Note: the PDK is modified. The flow below ran on ASAP7 with modified .lib files, in which the cells' delays, pin capacitances and power were randomly rescaled. The results are therefore not those of the original ASAP7. The other PDK files (.lef, .gds, wire RC) are unchanged.

--- config.mk ---
export PLATFORM = asap7
export DESIGN_NAME = vending_machine
export DESIGN_NICKNAME = d
export VERILOG_FILES = /design/src/rtl/vending_machine_pkg.sv /design/src/rtl/vm_price_lut.sv /design/src/rtl/vending_machine.sv
export SDC_FILE = /design/constraint.sdc
export NUM_CORES = 1
export LEC_CHECK = 0
export ABC_AREA = 1
export BUFFER_PORTS_ARGS = -buffer_cell BUFx3_ASAP7_75t_R
export CORE_MARGIN = 1
export CORE_UTILIZATION = 50
export CORNER = TC
export DETAILED_ROUTE_END_ITERATION = 12
export PLACE_DENSITY = 0.71
export RECOVER_POWER = 100
export SYNTH_ARGS = -nofsm -noshare
export SYNTH_HDL_FRONTEND = slang
export SYNTH_HIERARCHICAL = 1
export SYNTH_MINIMUM_KEEP_SIZE = 0
export SYNTH_SLANG_ARGS = --single-unit
export TC_NLDM_LIB_FILES = /design/modified/asap7sc7p5t_AO_RVT_TT_nldm_211120.lib /design/modified/asap7sc7p5t_INVBUF_RVT_TT_nldm_220122.lib /design/modified/asap7sc7p5t_OA_RVT_TT_nldm_211120.lib /design/modified/asap7sc7p5t_SIMPLE_RVT_TT_nldm_211120.lib /design/modified/asap7sc7p5t_SEQ_RVT_TT_nldm_220123.lib
--- constraint.sdc ---
# times in ps, capacitances in fF
create_clock -name clk -period 390 [get_ports clk]
set_clock_uncertainty 15 [all_clocks]
set_input_delay 0 -clock clk [delete_from_list [all_inputs] [get_ports clk]]
set_output_delay 0 -clock clk [all_outputs]
set_load 5 [all_outputs]
--- src/rtl/vending_machine_pkg.sv ---
// Shared definitions for the vending machine controller: FSM state codes,
// coin and item encodings, their values and prices, and the credit ceiling.
package vending_machine_pkg;

    typedef enum logic [2:0] {
        ST_IDLE     = 3'd0,
        ST_ACCEPT   = 3'd1,
        ST_DISPENSE = 3'd2,
        ST_CHANGE   = 3'd3,
        ST_ERROR    = 3'd4
    } state_t;

    localparam logic [1:0] COIN_NONE = 2'b00;
    localparam logic [1:0] COIN_5    = 2'b01;
    localparam logic [1:0] COIN_10   = 2'b10;
    localparam logic [1:0] COIN_20   = 2'b11;

    localparam logic [7:0] VALUE_5  = 8'd5;
    localparam logic [7:0] VALUE_10 = 8'd10;
    localparam logic [7:0] VALUE_20 = 8'd20;

    localparam logic [1:0] ITEM_NONE = 2'b00;
    localparam logic [1:0] ITEM_A    = 2'b01;
    localparam logic [1:0] ITEM_B    = 2'b10;
    localparam logic [1:0] ITEM_C    = 2'b11;

    localparam logic [7:0] PRICE_A = 8'd15;
    localparam logic [7:0] PRICE_B = 8'd20;
    localparam logic [7:0] PRICE_C = 8'd30;

    localparam logic [7:0] MAX_CREDIT = 8'd99;

    // Adds a coin value to the credit, clamping at MAX_CREDIT. The sum is
    // formed one bit wider so the comparison never sees a wrapped value.
    function automatic logic [7:0] satAdd(input logic [7:0] a, input logic [7:0] b);
        logic [8:0] sum;
        sum = {1'b0, a} + {1'b0, b};
        return (sum > {1'b0, MAX_CREDIT}) ? MAX_CREDIT : sum[7:0];
    endfunction

endpackage

--- src/rtl/vm_price_lut.sv ---
// Combinational lookup from coin code to coin value and from item code to
// item price. A "none" code maps to zero in both tables.
module vm_price_lut
    import vending_machine_pkg::*;
(
    input  logic [1:0] i_coin,
    input  logic [1:0] i_item,
    output logic [7:0] o_coinValue,
    output logic [7:0] o_itemPrice
);

    // Translate the coin code into its monetary value.
    always_comb begin
        o_coinValue = 8'd0;
        case (i_coin)
            COIN_5:  o_coinValue = VALUE_5;
            COIN_10: o_coinValue = VALUE_10;
            COIN_20: o_coinValue = VALUE_20;
            default: o_coinValue = 8'd0;
        endcase
    end

    // Translate the item code into its price.
    always_comb begin
        o_itemPrice = 8'd0;
        case (i_item)
            ITEM_A:  o_itemPrice = PRICE_A;
            ITEM_B:  o_itemPrice = PRICE_B;
            ITEM_C:  o_itemPrice = PRICE_C;
            default: o_itemPrice = 8'd0;
        endcase
    end

endmodule

--- src/rtl/vending_machine.sv ---
// Coin-operated vending controller. Holds a saturating credit register,
// vends one of three items, and parks change or refunds on a held output.
// All outputs are decoded from registers only.
module vending_machine
    import vending_machine_pkg::*;
(
    input  logic       clk,
    input  logic       reset,
    input  logic [1:0] coin,
    input  logic [1:0] item_sel,
    input  logic       cancel,
    output logic [7:0] balance,
    output logic [1:0] dispense,
    output logic [7:0] change,
    output logic       error,
    output logic [2:0] state_out
);

    state_t     r_state;
    logic [7:0] r_credit;
    logic [7:0] r_change;
    logic [1:0] r_item;

    state_t     w_nextState;
    logic [7:0] w_nextCredit;
    logic [7:0] w_nextChange;
    logic [1:0] w_nextItem;
    logic [7:0] w_coinValue;
    logic [7:0] w_itemPrice;
    logic       w_canAfford;

    vm_price_lut u_priceLut (
        .i_coin      (coin),
        .i_item      (item_sel),
        .o_coinValue (w_coinValue),
        .o_itemPrice (w_itemPrice)
    );

    assign w_canAfford = (r_credit >= w_itemPrice);

    // State and datapath registers; reset drops any credit without refund.
    always_ff @(posedge clk) begin
        if (reset) begin
            r_state  <= ST_IDLE;
            r_credit <= 8'd0;
            r_change <= 8'd0;
            r_item   <= ITEM_NONE;
        end else begin
            r_state  <= w_nextState;
            r_credit <= w_nextCredit;
            r_change <= w_nextChange;
            r_item   <= w_nextItem;
        end
    end

    // Next-state and datapath updates. ACCEPT and ERROR share the same input
    // priority (cancel, then select, then coin), taking one action per cycle.
    always_comb begin
        w_nextState  = r_state;
        w_nextCredit = r_credit;
        w_nextChange = r_change;
        w_nextItem   = r_item;
        case (r_state)
            ST_IDLE: begin
                if (coin != COIN_NONE) begin
                    w_nextCredit = w_coinValue;
                    w_nextChange = 8'd0;
                    w_nextState  = ST_ACCEPT;
                end
            end
            ST_ACCEPT, ST_ERROR: begin
                if (cancel) begin
                    w_nextChange = r_credit;
                    w_nextCredit = 8'd0;
                    w_nextState  = ST_CHANGE;
                end else if (item_sel != ITEM_NONE) begin
                    if (w_canAfford) begin
                        w_nextCredit = r_credit - w_itemPrice;
                        w_nextItem   = item_sel;
                        w_nextState  = ST_DISPENSE;
                    end else begin
                        w_nextState  = ST_ERROR;
                    end
                end else if (coin != COIN_NONE) begin
                    w_nextCredit = satAdd(r_credit, w_coinValue);
                    w_nextState  = ST_ACCEPT;
                end
            end
            ST_DISPENSE: begin
                w_nextChange = r_credit;
                w_nextCredit = 8'd0;
                w_nextState  = ST_CHANGE;
            end
            ST_CHANGE: begin
                w_nextState = ST_IDLE;
            end
            default: begin
                w_nextState = ST_IDLE;
            end
        endcase
    end

    assign balance   = (r_state == ST_ERROR) ? 8'd0 : r_credit;
    assign dispense  = (r_state == ST_DISPENSE) ? r_item : ITEM_NONE;
    assign change    = r_change;
    assign error     = (r_state == ST_ERROR);
    assign state_out = r_state;

endmodule

--- asap7_excerpts/config.mk ---
# From asap7/config.mk (excerpt)
# A value set with ?= is a default, which the design's own settings replace.
export DONT_USE_CELLS          = *x1p*_ASAP7* *xp*_ASAP7*
export DONT_USE_CELLS          += SDF* ICG*
export MIN_ROUTING_LAYER       ?= M2
export MIN_CLK_ROUTING_LAYER   ?= M4
export MAX_ROUTING_LAYER       ?= M7
--- asap7_excerpts/tech.lef ---
# From asap7/lef/asap7_tech_1x_201209.lef (excerpt)
LAYER M1
  TYPE ROUTING ;
  DIRECTION VERTICAL ;
  PITCH 0.036 ;
  WIDTH 0.018 ;
END M1
LAYER M2
  TYPE ROUTING ;
  DIRECTION HORIZONTAL ;
  WIDTH 0.018 ;
  PITCH 0.045 0.036 ;
END M2
LAYER M3
  TYPE ROUTING ;
  DIRECTION VERTICAL ;
  PITCH 0.036 ;
  WIDTH 0.018 ;
END M3
LAYER M4
  TYPE ROUTING ;
  DIRECTION HORIZONTAL ;
  PITCH 0.048 ;
  WIDTH 0.024 ;
END M4
LAYER M5
  TYPE ROUTING ;
  DIRECTION VERTICAL ;
  PITCH 0.048 ;
  WIDTH 0.024 ;
END M5
LAYER M6
  TYPE ROUTING ;
  DIRECTION HORIZONTAL ;
  PITCH 0.064 ;
  WIDTH 0.032 ;
END M6
LAYER M7
  TYPE ROUTING ;
  DIRECTION VERTICAL ;
  PITCH 0.064 ;
  WIDTH 0.032 ;
  TYPE ROUTING ;
  DIRECTION VERTICAL ;
END M7
# From asap7/lef/asap7sc7p5t_28_R_1x_220121a.lef (excerpt)
SITE asap7sc7p5t
  CLASS CORE ;
  SIZE 0.054 BY 0.270 ;
END asap7sc7p5t
--- asap7_excerpts/setRC.tcl ---
# From asap7/setRC.tcl (excerpt)
# Resistance in kohm and capacitance in fF, per um of wire. Final timing uses extracted values instead.
set_layer_rc -layer M2 -resistance 4.62311E-02 -capacitance 1.84542E-01
set_layer_rc -layer M3 -resistance 3.63251E-02 -capacitance 1.53955E-01
set_layer_rc -layer M4 -resistance 2.03083E-02 -capacitance 1.89434E-01
set_layer_rc -layer M5 -resistance 1.93005E-02 -capacitance 1.71593E-01
set_layer_rc -layer M6 -resistance 1.18619E-02 -capacitance 1.76146E-01
set_layer_rc -layer M7 -resistance 1.25311E-02 -capacitance 1.47030E-01
set_wire_rc -signal -resistance 3.23151E-02 -capacitance 1.73323E-01
set_wire_rc -clock -resistance 5.13971E-02 -capacitance 1.44549E-01
--- asap7_excerpts/modified/cells.lib ---
/* modified .lib (not the original values) */
/* An excerpt, not the whole library; the values are the modified ones that the flow read. Cells:
   for some kinds of gate, the type with the most instances after synthesis (run 1). It also covers
   part of the worst setup path after layout (run 1). Delay tables are given for some arcs of that
   path, cut to the rows and columns near its slews and loads. Where several tables fit an arc's
   edges, the slowest sets its delay; tables that set no delay on this path are left out. The other
   tables are samples, cut to their first index points. Units and nominal conditions, the same in
   each file, are given once. Other cells, attributes and tables are omitted. */
/* /design/modified/asap7sc7p5t_AO_RVT_TT_nldm_211120.lib (modified) */
library (asap7sc7p5t_AO_RVT_TT_nldm_211120) {
  delay_model : table_lookup;
  capacitive_load_unit (1,ff);
  leakage_power_unit : "1pW";
  time_unit : "1ps";
  voltage_unit : "1V";
  nom_voltage : 0.7;
  lu_table_template (delay_template_7x7_x1) {
    variable_1 : input_net_transition;
    variable_2 : total_output_net_capacitance;
  }
  cell (AO21x2_ASAP7_75t_R) {
    area : 0.10206;
    pin (Y) {
      direction : output;
      function : "(A1 * A2) + (B)";
      timing () {
        related_pin : "A1";
        timing_sense : positive_unate;
        timing_type : combinational;
        cell_rise (delay_template_7x7_x1) {
          index_1 ("10, 20");
          index_2 ("1.44, 2.88");
          values ( \
            "19.2871, 22.5752", \
            "21.2921, 24.5637" \
          );
        }
      }
    }
    pin (A1) {
      direction : input;
      capacitance : 0.545212;
    }
    pin (A2) {
      direction : input;
      capacitance : 0.560364;
    }
    pin (B) {
      direction : input;
      capacitance : 0.560997;
    }
  }
  cell (AOI21x1_ASAP7_75t_R) {
    area : 0.11664;
    leakage_power () {
      value : 125.689;
    }
    pin (Y) {
      direction : output;
      function : "(!A1 * !B) + (!A2 * !B)";
      timing () {
        related_pin : "B";
        timing_sense : negative_unate;
        timing_type : combinational;
        when : "(A1 * !A2)";
        cell_rise (delay_template_7x7_x1) {
          index_1 ("20, 40, 80");
          index_2 ("0.72, 1.44, 2.88, 5.76, 11.52, 23.04");
          values ( \
            "13.3925, 16.1308, 21.2123, 31.3386, 51.491, 91.4769", \
            "17.253, 20.9631, 27.0782, 37.355, 57.3736, 97.3899", \
            "22.4089, 27.3453, 35.5838, 48.7318, 69.7751, 109.256" \
          );
        }
      }
    }
    pin (A1) {
      direction : input;
      capacitance : 1.09027;
    }
    pin (A2) {
      direction : input;
      capacitance : 0.944023;
    }
    pin (B) {
      direction : input;
      capacitance : 1.11168;
    }
  }
}
/* /design/modified/asap7sc7p5t_INVBUF_RVT_TT_nldm_220122.lib (modified) */
library (asap7sc7p5t_INVBUF_RVT_TT_nldm_211120) {
  lu_table_template (delay_template_7x7_x1) {
    variable_1 : input_net_transition;
    variable_2 : total_output_net_capacitance;
  }
  cell (BUFx2_ASAP7_75t_R) {
    area : 0.0729;
    leakage_power () {
      value : 184.175;
    }
    pin (Y) {
      direction : output;
      function : "A";
      timing () {
        related_pin : "A";
        timing_sense : positive_unate;
        timing_type : combinational;
        cell_rise (delay_template_7x7_x1) {
          index_1 ("5, 10, 20");
          index_2 ("1.44, 2.88");
          values ( \
            "14.911, 17.8304", \
            "16.4762, 19.3343", \
            "19.3207, 22.1981" \
          );
        }
      }
    }
    pin (A) {
      direction : input;
      capacitance : 0.625106;
    }
  }
  cell (INVx1_ASAP7_75t_R) {
    area : 0.04374;
    leakage_power () {
      value : 42.9734;
    }
    pin (Y) {
      direction : output;
      function : "!A";
    }
    pin (A) {
      direction : input;
      capacitance : 0.77491;
    }
  }
  cell (INVx2_ASAP7_75t_R) {
    area : 0.05832;
    pin (Y) {
      direction : output;
      function : "!A";
      timing () {
        related_pin : "A";
        timing_sense : negative_unate;
        timing_type : combinational;
        cell_rise (delay_template_7x7_x1) {
          index_1 ("20, 40, 80");
          index_2 ("1.44, 2.88");
          values ( \
            "6.97454, 9.3361", \
            "9.36741, 12.6526", \
            "12.6157, 17.1628" \
          );
        }
      }
    }
    pin (A) {
      direction : input;
      capacitance : 1.49101;
    }
  }
}
/* /design/modified/asap7sc7p5t_OA_RVT_TT_nldm_211120.lib (modified) */
library (asap7sc7p5t_OA_RVT_TT_nldm_211120) {
  lu_table_template (delay_template_7x7_x1) {
    variable_1 : input_net_transition;
    variable_2 : total_output_net_capacitance;
  }
  power_lut_template (power_template_7x7_x1) {
    variable_1 : input_transition_time;
    variable_2 : total_output_net_capacitance;
  }
  cell (OAI21x1_ASAP7_75t_R) {
    area : 0.11664;
    leakage_power () {
      value : 140.085;
    }
    pin (Y) {
      direction : output;
      function : "(!A1 * !A2) + (!B)";
      timing () {
        related_pin : "A2";
        timing_sense : negative_unate;
        timing_type : combinational;
        cell_fall (delay_template_7x7_x1) {
          index_1 ("80, 160");
          index_2 ("0.72, 1.44");
          values ( \
            "14.1432, 17.1815", \
            "17.9086, 21.963" \
          );
        }
      }
      internal_power () {
        related_pin : "B";
        when : "(!A1 * A2)";
        rise_power (power_template_7x7_x1) {
          index_1 ("5, 10, 20");
          index_2 ("0.72, 1.44");
          values ( \
            "0.275413, 0.278371", \
            "0.267391, 0.272748", \
            "0.263904, 0.26547" \
          );
        }
      }
    }
    pin (A1) {
      direction : input;
      capacitance : 1.13465;
    }
    pin (A2) {
      direction : input;
      capacitance : 0.971547;
    }
    pin (B) {
      direction : input;
      capacitance : 1.2757;
    }
  }
}
/* /design/modified/asap7sc7p5t_SIMPLE_RVT_TT_nldm_211120.lib (modified) */
library (asap7sc7p5t_SIMPLE_RVT_TT_nldm_211120) {
  lu_table_template (delay_template_7x7_x1) {
    variable_1 : input_net_transition;
    variable_2 : total_output_net_capacitance;
  }
  power_lut_template (power_template_7x7_x1) {
    variable_1 : input_transition_time;
    variable_2 : total_output_net_capacitance;
  }
  cell (AND2x2_ASAP7_75t_R) {
    area : 0.08748;
    leakage_power () {
      value : 104.85;
    }
    pin (Y) {
      direction : output;
      function : "(A * B)";
      internal_power () {
        related_pin : "B";
        rise_power (power_template_7x7_x1) {
          index_1 ("5, 10");
          index_2 ("1.44, 2.88, 5.76");
          values ( \
            "0.169844, 0.177533, 0.185407", \
            "0.166564, 0.174168, 0.182222" \
          );
        }
      }
    }
    pin (A) {
      direction : input;
      capacitance : 0.488159;
    }
    pin (B) {
      direction : input;
      capacitance : 0.531585;
    }
  }
  cell (AND3x1_ASAP7_75t_R) {
    area : 0.08748;
    pin (Y) {
      direction : output;
      function : "(A * B * C)";
      timing () {
        related_pin : "A";
        timing_sense : positive_unate;
        timing_type : combinational;
        cell_fall (delay_template_7x7_x1) {
          index_1 ("10, 20");
          index_2 ("5.76, 11.52, 23.04");
          values ( \
            "18.9019, 29.7494, 51.3925", \
            "20.8404, 31.692, 53.3351" \
          );
        }
      }
    }
    pin (A) {
      direction : input;
      capacitance : 0.595653;
    }
    pin (B) {
      direction : input;
      capacitance : 0.558545;
    }
    pin (C) {
      direction : input;
      capacitance : 0.557813;
    }
  }
  cell (FAx1_ASAP7_75t_R) {
    area : 0.20412;
    leakage_power () {
      value : 182.483;
    }
    pin (CON) {
      direction : output;
      function : "(!A * !B) + (!A * !CI) + (!B * !CI)";
      timing () {
        related_pin : "A";
        timing_sense : negative_unate;
        timing_type : combinational;
        cell_rise (delay_template_7x7_x1) {
          index_1 ("5, 10");
          index_2 ("0.72, 1.44, 2.88");
          values ( \
            "12.8233, 16.585, 24.0672", \
            "13.8915, 17.6891, 25.1621" \
          );
        }
      }
    }
    pin (SN) {
      direction : output;
      function : "(A * B * !CI) + (A * !B * CI) + (!A * B * CI) + (!A * !B * !CI)";
    }
    pin (A) {
      direction : input;
      capacitance : 2.30197;
    }
    pin (B) {
      direction : input;
      capacitance : 2.51585;
    }
    pin (CI) {
      direction : input;
      capacitance : 1.88302;
    }
  }
  cell (NAND2x1_ASAP7_75t_R) {
    area : 0.08748;
    leakage_power () {
      value : 87.5861;
    }
    pin (Y) {
      direction : output;
      function : "(!A) + (!B)";
      timing () {
        related_pin : "A";
        timing_sense : negative_unate;
        timing_type : combinational;
        cell_rise (delay_template_7x7_x1) {
          index_1 ("5, 10");
          index_2 ("0.72, 1.44");
          values ( \
            "8.50922, 10.9399", \
            "9.91585, 12.4263" \
          );
        }
      }
    }
    pin (A) {
      direction : input;
      capacitance : 1.19812;
    }
    pin (B) {
      direction : input;
      capacitance : 1.1983;
    }
  }
  cell (NOR2x1_ASAP7_75t_R) {
    area : 0.08748;
    leakage_power () {
      value : 54.1614;
    }
    pin (Y) {
      direction : output;
      function : "(!A * !B)";
      timing () {
        related_pin : "A";
        timing_sense : negative_unate;
        timing_type : combinational;
        cell_rise (delay_template_7x7_x1) {
          index_1 ("5, 10");
          index_2 ("0.72, 1.44, 2.88");
          values ( \
            "8.26157, 10.759, 15.6791", \
            "9.60001, 12.1172, 17.0628" \
          );
        }
      }
    }
    pin (A) {
      direction : input;
      capacitance : 1.22166;
    }
    pin (B) {
      direction : input;
      capacitance : 1.24096;
    }
  }
  cell (OR2x2_ASAP7_75t_R) {
    area : 0.08748;
    leakage_power () {
      value : 144.179;
    }
    pin (Y) {
      direction : output;
      function : "(A) + (B)";
      timing () {
        related_pin : "A";
        timing_sense : positive_unate;
        timing_type : combinational;
        cell_rise (delay_template_7x7_x1) {
          index_1 ("5, 10");
          index_2 ("1.44, 2.88");
          values ( \
            "17.9425, 21.2142", \
            "19.6533, 22.9404" \
          );
        }
      }
    }
    pin (A) {
      direction : input;
      capacitance : 0.552322;
    }
    pin (B) {
      direction : input;
      capacitance : 0.567633;
    }
  }
  cell (TIELOx1_ASAP7_75t_R) {
    area : 0.04374;
    leakage_power () {
      value : 2.35094;
    }
    pin (L) {
      direction : output;
      function : "0";
    }
  }
  cell (XNOR2x2_ASAP7_75t_R) {
    area : 0.16038;
    leakage_power () {
      value : 319.325;
    }
    pin (Y) {
      direction : output;
      function : "(A * B) + (!A * !B)";
      timing () {
        related_pin : "A";
        timing_sense : positive_unate;
        timing_type : combinational;
        when : "B";
        cell_rise (delay_template_7x7_x1) {
          index_1 ("5, 10, 20");
          index_2 ("1.44, 2.88");
          values ( \
            "19.2159, 22.4589", \
            "20.2291, 23.4716", \
            "22.2018, 25.4336" \
          );
        }
      }
    }
    pin (A) {
      direction : input;
      capacitance : 1.04074;
    }
    pin (B) {
      direction : input;
      capacitance : 1.00617;
    }
  }
}
/* /design/modified/asap7sc7p5t_SEQ_RVT_TT_nldm_220123.lib (modified) */
library (asap7sc7p5t_SEQ_RVT_TT_nldm_220123) {
  lu_table_template (delay_template_7x7) {
    variable_1 : input_net_transition;
    variable_2 : total_output_net_capacitance;
  }
  power_lut_template (passive_power_template_7x1) {
    variable_1 : input_transition_time;
  }
  cell (DFFHQNx1_ASAP7_75t_R) {
    area : 0.2916;
    leakage_power () {
      value : 236.629;
    }
    pin (QN) {
      direction : output;
      function : "IQN";
      timing () {
        related_pin : "CLK";
        timing_sense : non_unate;
        timing_type : rising_edge;
        cell_fall (delay_template_7x7) {
          index_1 ("20, 40");
          index_2 ("1.44, 2.88, 5.76");
          values ( \
            "32.8272, 37.733, 45.0666", \
            "36.1487, 41.0534, 48.3883" \
          );
        }
      }
    }
    pin (CLK) {
      direction : input;
      capacitance : 0.560188;
      internal_power () {
        when : "(!D * !QN)";
        fall_power (passive_power_template_7x1) {
          index_1 ("5, 10");
          values ( \
            "0.52793, 0.524773" \
          );
        }
      }
    }
    pin (D) {
      direction : input;
      capacitance : 0.65941;
    }
    ff (IQN,IQNN) {
      clocked_on : "CLK";
      next_state : "!D";
    }
  }
}
(results with the modified .lib)
[Cells and area after synthesis (run 1), for the excerpt's cell types]
Cells by type
  INVx1: count 52, area 2.274 um^2
  AND2x2: count 45, area 3.937 um^2
  OAI21x1: count 36, area 4.199 um^2
  NAND2x1: count 26, area 2.274 um^2
  NOR2x1: count 25, area 2.187 um^2
  DFFHQNx1: count 21, area 6.124 um^2
  AND3x1: count 17, area 1.487 um^2
  BUFx2: count 17, area 1.239 um^2
  AOI21x1: count 11, area 1.283 um^2
  XNOR2x2: count 7, area 1.123 um^2
  INVx2: count 7, area 0.408 um^2
  OR2x2: count 3, area 0.262 um^2
  FAx1: count 2, area 0.408 um^2
  AO21x2: count 1, area 0.102 um^2
  TIELOx1: count 1, area 0.044 um^2
  types not in the excerpt (21): count 65, area 8.092 um^2
  total: count 336, area 35.444 um^2

[Slew, load and delay along the final worst setup path (run 1)]
Extracted parasitics: loads include the wires, and delays are computed at the effective capacitance, not at the whole load.
Launch
  path type: flip-flop to flip-flop
  clock arrival at the launching flip-flop: 43.6 ps
Arc by arc
  DFFHQNx1: timing arc CLK->QN, edges rise->fall, wire delay to the input 0.0 ps, slew at the input 35.1 ps, load 4.32 fF, arc delay 43.7 ps
  INVx2: timing arc A->Y, edges fall->rise, wire delay to the input 0.5 ps, slew at the input 27.4 ps, load 2.26 fF, arc delay 9.3 ps
  AO21x2: timing arc A1->Y, edges rise->rise, wire delay to the input 0.2 ps, slew at the input 10.9 ps, load 1.67 fF, arc delay 20.0 ps
  INVx1: timing arc A->Y, edges rise->fall, wire delay to the input 0.0 ps, slew at the input 11.6 ps, load 1.99 fF, arc delay 7.8 ps
  AND3x1: timing arc A->Y, edges fall->fall, wire delay to the input 0.1 ps, slew at the input 10.5 ps, load 11.51 fF, arc delay 28.4 ps
  AO32x1: timing arc B2->Y, edges fall->fall, wire delay to the input 1.1 ps, slew at the input 50.9 ps, load 6.03 fF, arc delay 56.5 ps
  AOI21x1: timing arc B->Y, edges fall->rise, wire delay to the input 0.3 ps, slew at the input 44.0 ps, load 9.31 fF, arc delay 50.4 ps
  OAI21x1: timing arc A2->Y, edges rise->fall, wire delay to the input 1.3 ps, slew at the input 82.8 ps, load 1.27 fF, arc delay 16.6 ps
  AOI21x1: timing arc B->Y, edges fall->rise, wire delay to the input 0.1 ps, slew at the input 22.3 ps, load 0.75 fF, arc delay 13.9 ps
  BUFx2: timing arc A->Y, edges rise->rise, wire delay to the input 0.1 ps, slew at the input 15.1 ps, load 0.79 fF, arc delay 16.6 ps
At the end point
  data arrival time: 310.6 ps
  data required time: 413.0 ps
  setup slack: 102.4 ps

(results with the modified .lib)
==> flow_summary.toml, run 1 <==
[status]
status = "finished, final reports clean"

[min_path]
hp-class = "in2reg"
worst_hold_path.num_cells = 7

[worst_setup_path]
crit_type = "reg2reg"
critPathRequiredTime_ps = 413
cp.arrival_ps = 311
path_max_fanout = 12
start_kind = "flip-flop"
reg2regPathDepth = 9
r2r_slack_ps = 102
endpoint_kind = "flip-flop"

[synth]
syn_avg_cell_area_um2 = 0.105
ys_async_sr_fraction = 0
synth_commonest_cells = "INVx1, AND2x2, OAI21x1, NAND2x1, NOR2x1"
synth-seq-area-share = 0.173
ys_ff_latch = 21
ys_warn_count = 33
synthTopCellsByArea = "DFFHQNx1, OAI21x1, AND2x2"
syn-instance-count = 336
synth.most_common_cell = "INVx1"
synth_top_area_frac = 0.173
synth.distinct_cells = 36
yosys.area.top_type = "DFFHQNx1"
synthFlopType = "DFFHQNx1"
syn_area_um2 = 35.4

[die]
num_io_pins = 29
chipHeight_um = 10.4
core-area_um2 = 67.8
initial_core_util = 0.523
dieArea_um2 = 109
rows = 30
dieWidth_um = 10.4

[placed_design]
hpwl_um = 567
placed_area_um2 = 37.8
portBuffers = 28
place_congestion = 0.584

[route]
ant_nets = 0
drc_errors = 0
drt_iter0_markers = 31
routed_wl_um = 707
num_vias = 2705
drt-pass1-iter-count = 3
post_drt_wl_per_cell_um = 1.66
via_per_inst = 6.35

[power]
power_density_mw_per_mm2 = 13200
vdd_drop_max_mv = 2.40
leakage_nw = 31.8

[clock_tree]
cts-resized-gates = 0
h-tree-depth = 1
cts.clk_slew.worst_paths_ps = 35
clock_sinks = 21
insertion_delay_ps = 45
tritoncts = "done"
cts_max_path_buffers = 2
root_buffer = "BUFx2"
cts_buffers = 3

[sta]
finalCritPeriodShare = 0.737
tns_ps = 0
worst_slew_pin_slew_ps = 90.0
max_freq_ghz = 3.48
worst_hold_slack_ps = 3.76
finalHoldViolations = 0
period_needed_ps = 288
setup_viol = 0
rsz0062_at_grt = "false"
drv_slew = 0
max_slew_margin = 0.719

[final_layout]
postLayoutCellArea_um2 = 38.9
nNetsFinal = 376
num_antenna_cells = 0
fin_util = 0.574
area.growth.synth_to_final_pct = 9.79
drive_above_1_share = 0.374

[grt]
grt_pass1_wl_um = 1190
grt_pass1_vias = 2575
grt.total_usage = 0.0830
grt_start_max_net_pins = 20
gr-total-overflow = 0

[run]
max_cap_viol_count = 0
-- kinds of logic after synthesis --
family	synth area share
simple gates	0.337
flops	0.173
other cells	0.00123
fa+ha+maj	0.0189
buf+inv	0.134
xor+xnor	0.0547
compound gates	0.282
-- state kept, by name, summed over array words and instances (netlist names) --
name and cells:
state_out 3, r_credit 8, r_item 2, change 8
-- power by group --
group          internal (mW)  leakage [nW]  switching [mW]
sequential            0.0847          4.82          0.0367
clock                0.00568         0.319          0.0234
combinational          0.140          26.7           0.222
-- metrics by stage --
stage / power, mW / setup WS [ps] / cells
floorplan: 0.452 / 142 / 341
global placement: 0.484 / 124 / 405
detailed placement: 0.487 / 117 / 405
CTS: 0.519 / 105 / 426
global route: 0.534 / 93.6 / 426
finish: 0.512 / 102 / 426
-- layout make-up --
| type | count | area, µm² |
|---|---|---|
| Clock buffer | 3 | 0.219 |
| Fill cell | 414 | 28.9 |
| Sequential cell | 21 | 6.12 |
| Tie cell | 6 | 0.262 |
| Timing Repair Buffer | 45 | 3.37 |
| Multi-Input combinational cell | 231 | 24.5 |
| Tap cell | 60 | 1.75 |
| Clock inverter | 1 | 0.0583 |
| Inverter | 59 | 2.67 |
-- cells in the final DEF, fill, tap and decap left out, drive strengths merged --
cell    Yosys  layout
INV        59      60
AND2       51      51
BUF        24      48
OAI21      36      36
NAND2      28      28
NOR2       25      25
DFFHQN     21      21
AND3       18      18
OA21       12      12
AOI21      11      11
AO22        8       8
XNOR2       8       8
AO21        7       7
TIELO       1       6
XOR2        4       4
OR3         3       3
OR2         3       3
OAI22       3       3
AO32        3       3
MAJ         2       2
AOI211      2       2
FA          2       2
NAND3       1       1
AOI22       1       1
AND4        1       1
OA211       1       1
AOI221      1       1
-- routing by layer --
layer  track usage  routed length (µm)  vias up
M5         0.00730                   8        0
M2           0.197                 291     1456
M4          0.0196                  56       17
M6               0                   0        0
M1               -                   -     1106
M3           0.174                 350      126
M7               0                   0        -
-- path summary, 6_finish.rpt --
check	startpoint	to
hold reg to reg	change[3]$_SDFFE_PP0P_	change[3]$_SDFFE_PP0P_
setup / recovery	state_out[0]$_SDFF_PP0_	r_credit[2]$_SDFFE_PP0P_
setup reg to reg	state_out[0]$_SDFF_PP0_	r_credit[2]$_SDFFE_PP0P_
hold / removal	coin[1]	r_credit[4]$_SDFFE_PP0P_
-- timing repair --
item,CTS,global route
hold buffers,17,0
endpoints found under the hold margin,20,0
setup buffers,0,0
-- worst max-delay path, cell delays in order (launching register included) --
cell and delay, ps:
DFFHQNx1 44, INVx2 9, AO21x2 20, INVx1 8, AND3x1 28, AO32x1 56, AOI21x1 50, OAI21x1 17
AOI21x1 14, BUFx2 17
Power figures use the tool's default switching activity.
==> run 2: changes to the inputs <==
--- a/config.mk
+++ b/config.mk
@@ -5,7 +5,7 @@
 export SDC_FILE = /design/constraint.sdc
 export NUM_CORES = 1
 export LEC_CHECK = 0
-export ABC_AREA = 1
+export ABC_AREA = 0
 export BUFFER_PORTS_ARGS = -buffer_cell BUFx3_ASAP7_75t_R
 export CORE_MARGIN = 1
 export CORE_UTILIZATION = 50
==> constraint.sdc (replaced) <==
# times in ps, capacitances in fF
create_clock -name clk -period 290 [get_ports clk]
set_clock_uncertainty 15 [all_clocks]
set_input_delay 0 -clock clk [delete_from_list [all_inputs] [get_ports clk]]
set_output_delay 0 -clock clk [all_outputs]
set_load 5 [all_outputs]
(results with the modified .lib)
==> run 2 against run 1 <==
The run now ends with setup timing unresolved. Critical path type unchanged. Wire length up 2.7%. Non-clock buffer count up 25. Maximum frequency down 2.1%.
==> flow_summary.toml, run 2 <==
[clock_tree]
cts_max_path_buffers = 2
tritoncts = "done"
root_buffer = "BUFx2"
h-tree-depth = 1
cts.clk_slew.worst_paths_ps = 38
clock_sinks = 21
insertion_delay_ps = 45
cts_buffers = 3

[placed_design]
portBuffers = 28
place_congestion = 0.547
hpwl_um = 573

[final_layout]
nFillCells = 396
nNetsFinal = 348
final_common_cell = "BUFx2"
layout_common_cells = "BUFx2, INVx1, BUFx3"
area.growth.synth_to_final_pct = 15.1
num_antenna_cells = 0
drive_above_1_share = 0.533

[sta]
finalCritPeriodShare = 1.01
finalHoldViolations = 0
max_slew_margin = 0.716
setup_viol = 2
rsz0062_at_grt = "true"
worst_slack_ps = -3.62
worst_slew_pin_slew_ps = 90.9
max_freq_ghz = 3.41
tns_ps = -6.04
drv_slew = 0
period_needed_ps = 294

[synth]
yosys.area.top_type = "DFFHQNx1"
synth.distinct_cells = 41
ys_async_sr_fraction = 0
synthFlopType = "DFFHQNx1"
synth-seq-area-share = 0.174
synth_commonest_cells = "INVx1, AND2x2, BUFx2, DFFHQNx1, XNOR2x2"
synth_top_area_frac = 0.174
ys_ff_latch = 21
synth.most_common_cell = "INVx1"
synthTopCellsByArea = "DFFHQNx1, XNOR2x2, AND2x2"
syn_area_um2 = 35.2
ys_warn_count = 33
syn_avg_cell_area_um2 = 0.122
syn-instance-count = 288

[worst_setup_path]
crit_type = "reg2reg"
path_max_fanout = 3
endpoint_kind = "flip-flop"
start_kind = "flip-flop"
cp.arrival_ps = 321
r2r_slack_ps = -4
critPathRequiredTime_ps = 317

[power]
leakage_nw = 37.5
finalPower_mw = 0.451
vdd_drop_max_mv = 2.67
power_density_mw_per_mm2 = 11100

[die]
initial_core_util = 0.523
dieWidth_um = 10.4
num_io_pins = 29
chipHeight_um = 10.4
dieArea_um2 = 108
core-area_um2 = 67.4
rows = 30

[min_path]
hp-class = "in2reg"

[route]
drt-pass1-iter-count = 4
drt_iter0_markers = 105
post_drt_wl_per_cell_um = 1.82
ant_nets = 0
via_per_inst = 6.80
num_vias = 2706
drc_errors = 0
routed_wl_um = 726

[grt]
grt.total_usage = 0.0822
grt_pass1_wl_um = 1170
grt_pass1_vias = 2420
gr-total-overflow = 0
grt_start_max_net_pins = 16

[status]
status = "complete, but fails checks"
violations = "setup timing"

[run]
max_cap_viol_count = 0
[run 2: worst max-delay path, stage by stage, from the launching register on]
cell and delay [ps]:
DFFHQNx1 36, OR2x2 22, FAx1 17, OR2x2 25, AO221x2 36, AND4x2 13
OA31x2 20, OR2x2 24, OR4x1 35, OA211x2 27, OA21x2 19
[run 2: cell type report]
type / instances / area [µm²] / share of cell area
multi-input cells: 204 / 25.0 / 0.616
repair buffers: 70 / 5.66 / 0.140
tie cells: 6 / 0.262 / 0.00648
clock buffers: 4 / 0.292 / 0.00720
flip-flops and latches: 21 / 6.15 / 0.152
well taps: 60 / 1.75 / 0.0432
inverters: 33 / 1.44 / 0.0356
[run 2: cell families (layout without fill, tap and decap cells)]
kind of cell	after synthesis	count (layout)	share of synthesized area
XOR/XNOR	26	26	0.119
AND/OR/NAND/NOR	86	86	0.223
flip-flops	21	21	0.174
adder cells (fa/ha/maj)	6	6	0.0265
AO/OA/AOI/OAI	86	86	0.340
other	1	6	0.00124
buffers and inverters	62	107	0.116
[run 2: what timing repair did]
item                                    CTS  global route
endpoints found under the setup margin    9             9
setup buffers                             2             2
endpoints found under the hold margin    21             0
hold buffers                             13             0
pin swaps                                 7             5
resized for setup                         1             2
[run 2: per-stage QoR]
stage          area, µm²  cells  utilization  worst slack [ps]  hold WS (ps)
2_1_floorplan       35.4    293            -             -16.4          1.97
3_3_place_gp        39.2    377        0.582             -12.6          9.54
3_5_place_dp        39.2    377        0.582             -13.0          10.2
4_1_cts             40.6    396        0.603             -5.04          2.03
5_1_grt             40.5    398        0.602             -8.32          1.47
6_report            40.5    398        0.602             -3.62          2.95
[run 2: worst paths after layout]
path,start,endpoint,depth (start not counted)
setup / recovery,r_credit[0]$_SDFFE_PP0P_,r_credit[5]$_SDFFE_PP0P_,10
hold / removal,item_sel[1],r_item[1]$_SDFFE_PP0P_,4
setup reg to reg,r_credit[0]$_SDFFE_PP0P_,r_credit[5]$_SDFFE_PP0P_,10
hold reg to reg,change[0]$_SDFFE_PP0P_,change[0]$_SDFFE_PP0P_,2
[run 2: power breakdown]
part | total (mW) | internal, mW | switching [mW] | leakage, nW
Clock | 0.0404 | 0.00908 | 0.0313 | 0.368
Sequential | 0.117 | 0.0971 | 0.0202 | 4.93
Combinational | 0.294 | 0.128 | 0.166 | 32.2
Total | 0.451 | 0.234 | 0.218 | 37.5
[run 2: per-layer routing]
metal,global-route usage,up-vias,wire length (µm)
M4,0.0112,14,51
M7,0,-,0
M2,0.205,1475,317
M1,-,1080,-
M5,0.0162,0,16
M6,0,0,0
M3,0.163,137,341
==> run 3: changes to the inputs <==
--- a/config.mk
+++ b/config.mk
@@ -11,11 +11,9 @@
 export CORE_UTILIZATION = 50
 export CORNER = TC
 export DETAILED_ROUTE_END_ITERATION = 12
-export PLACE_DENSITY = 0.71
+export PLACE_DENSITY = 0.72
 export RECOVER_POWER = 100
 export SYNTH_ARGS = -nofsm -noshare
 export SYNTH_HDL_FRONTEND = slang
-export SYNTH_HIERARCHICAL = 1
-export SYNTH_MINIMUM_KEEP_SIZE = 0
 export SYNTH_SLANG_ARGS = --single-unit
 export TC_NLDM_LIB_FILES = /design/modified/asap7sc7p5t_AO_RVT_TT_nldm_211120.lib /design/modified/asap7sc7p5t_INVBUF_RVT_TT_nldm_220122.lib /design/modified/asap7sc7p5t_OA_RVT_TT_nldm_211120.lib /design/modified/asap7sc7p5t_SIMPLE_RVT_TT_nldm_211120.lib /design/modified/asap7sc7p5t_SEQ_RVT_TT_nldm_220123.lib
(results with the modified .lib)
==> run 3 against run 2 <==
The flow now finishes without violations. Maximum frequency rose by 4.3%. Register-to-register slack improved by 12 ps. First-iteration DRC count fell by 27%. Non-clock buffer count fell by 20. Sequential power rose by 33%. Worst hold slack got worse by 0.82 ps. Critical path depth fell by 3. Clock power fell by 5.4%. Utilization fell by 0.84 points. Via count fell by 12%.
==> flow_summary.toml, run 3 <==
[status]
status = "finished, final reports clean"

[clock_tree]
clock_sinks = 21
insertion_delay_ps = 45
cts.clk_slew.worst_paths_ps = 35
cts-resized-gates = 0
cts_max_path_buffers = 2
tritoncts = "done"
root_buffer = "BUFx2"
h-tree-depth = 1
cts_buffers = 3

[die]
dieArea_um2 = 89.2
dieWidth_um = 9.45
chipHeight_um = 9.45
rows = 27
core-area_um2 = 53.9
initial_core_util = 0.514
num_io_pins = 29

[synth]
synth.most_common_cell = "INVx1"
synthFlopType = "DFFHQNx1"
syn-instance-count = 243
syn_area_um2 = 27.7
synth_top_area_frac = 0.221
synthTopCellsByArea = "DFFHQNx1, AO21x1, XNOR2x2"
ys_async_sr_fraction = 0
synth_nets = 250
ys_ff_latch = 21
synth.distinct_cells = 35
synth_commonest_cells = "INVx1, AO21x1, DFFHQNx1, NOR2x1, AND3x1"
yosys.area.top_type = "DFFHQNx1"
synth-seq-area-share = 0.221
syn_avg_cell_area_um2 = 0.114
ys_warn_count = 1

[grt]
grt_start_max_net_pins = 15
grt.total_usage = 0.0846
grt_pass1_vias = 2086
gr-total-overflow = 0
grt_pass1_wl_um = 971

[placed_design]
dp.cells = 322
hpwl_um = 460
portBuffers = 28
place_congestion = 0.547
placed_area_um2 = 31.5

[sta]
worst_slew_pin_slew_ps = 83.4
drv_slew = 0
finalHoldViolations = 0
rsz0062_at_grt = "false"
max_freq_ghz = 3.55
period_needed_ps = 282
worst_hold_slack_ps = 2.13
max_slew_margin = 0.740
tns_ps = 0
setup_viol = 0
finalCritPeriodShare = 0.971

[final_layout]
postLayoutCellArea_um2 = 32.0
area.growth.synth_to_final_pct = 15.4
final_common_cell = "BUFx2"
fin_util = 0.593
layout_common_cells = "BUFx2, INVx1, AO21x1, BUFx3, DFFHQNx1"
drive_above_1_share = 0.398
fin_cells = 333
num_antenna_cells = 0
nNetsFinal = 287

[power]
power_density_mw_per_mm2 = 19800
vdd_drop_max_mv = 4.76
leakage_nw = 29.0

[route]
num_vias = 2381
ant_nets = 0
routed_wl_um = 611
drc_errors = 0
via_per_inst = 7.15
drt-pass1-iter-count = 4
post_drt_wl_per_cell_um = 1.83
drt_iter0_markers = 77

[run]
max_cap_viol_count = 0

[worst_setup_path]
cp.arrival_ps = 300
crit_buf_inv = 0
endpoint_kind = "flip-flop"
max_stage_delay_ps = 55
cp_top_family = "compound AO/OA/AOI/OAI gates"
critPathRequiredTime_ps = 309
path_cells = "OR3x1, OA211x2, AO21x2, XNOR2x1, AO221x1, AO32x1, AOI211x1"
start_kind = "flip-flop"
path_max_fanout = 12
crit_type = "reg2reg"
critPathSlowestCell = "DFFHQNx1"

[min_path]
hp-class = "in2reg"
## run 3: worst register-to-register path, stage by stage (launching register included)
cell and delay, ps:
DFFHQNx1 55, OR3x1 37, OA211x2 30, AO21x2 29, XNOR2x1 21, AO221x1 39, AO32x1 33, AOI211x1 14
## run 3: final cells by class
type	count	area (µm²)
multi-input cells	175	18.8
clock inverters	1	0.0583
fillers	345	21.9
inverters	29	1.28
repair buffers	50	3.97
clock buffers	3	0.219
well taps	54	1.57
flip-flops and latches	21	6.12
## run 3: worst paths after layout
path                                  from                  endpoint  slack, ps  depth (start not counted)
setup / recovery  r_credit[3]$_SDFFE_PP0P_  r_credit[0]$_SDFFE_PP0P_          8                          7
hold / removal                     coin[1]  r_credit[4]$_SDFFE_PP0P_          2                          4
setup reg to reg  r_credit[3]$_SDFFE_PP0P_  r_credit[0]$_SDFFE_PP0P_          8                          7
hold reg to reg     change[0]$_SDFFE_PP0P_    change[0]$_SDFFE_PP0P_         26                          2
## run 3: stage by stage
step / setup slack (ps) / total power, mW
floorplan: 9.09 / 0.535
finish: 8.47 / 0.633
CTS: 8.71 / 0.638
global route: 1.56 / 0.656
global placement: 13.9 / 0.600
detailed placement: 9.50 / 0.601
## run 3: power breakdown
part           switching (mW)  internal, mW
combinational           0.254         0.185
clock                  0.0306       0.00764
sequential             0.0377         0.119
total                   0.322         0.311
## run 3: what timing repair did
item                                    CTS  global route
endpoints found under the setup margin    0             1
setup buffers                             0             1
endpoints found under the hold margin    18             0
hold buffers                              6             0
## run 3: per-layer routing
layer	share of wire	GRT usage	wire, µm	vias to the layer above
M3	0.49	0.171	299	170
M5	0.023	0.0150	14	0
M1	-	-	-	924
M2	0.36	0.196	218	1269
M6	0	0	0	0
M7	0	0	0	-
M4	0.13	0.0264	78	18
## run 3: cell families after synthesis
family | synth area share
AOI/OAI and AO/OA | 0.338
xor gates and xnor gates | 0.0815
buffers and inverters | 0.103
DFF | 0.221
and+or+nand+nor | 0.257
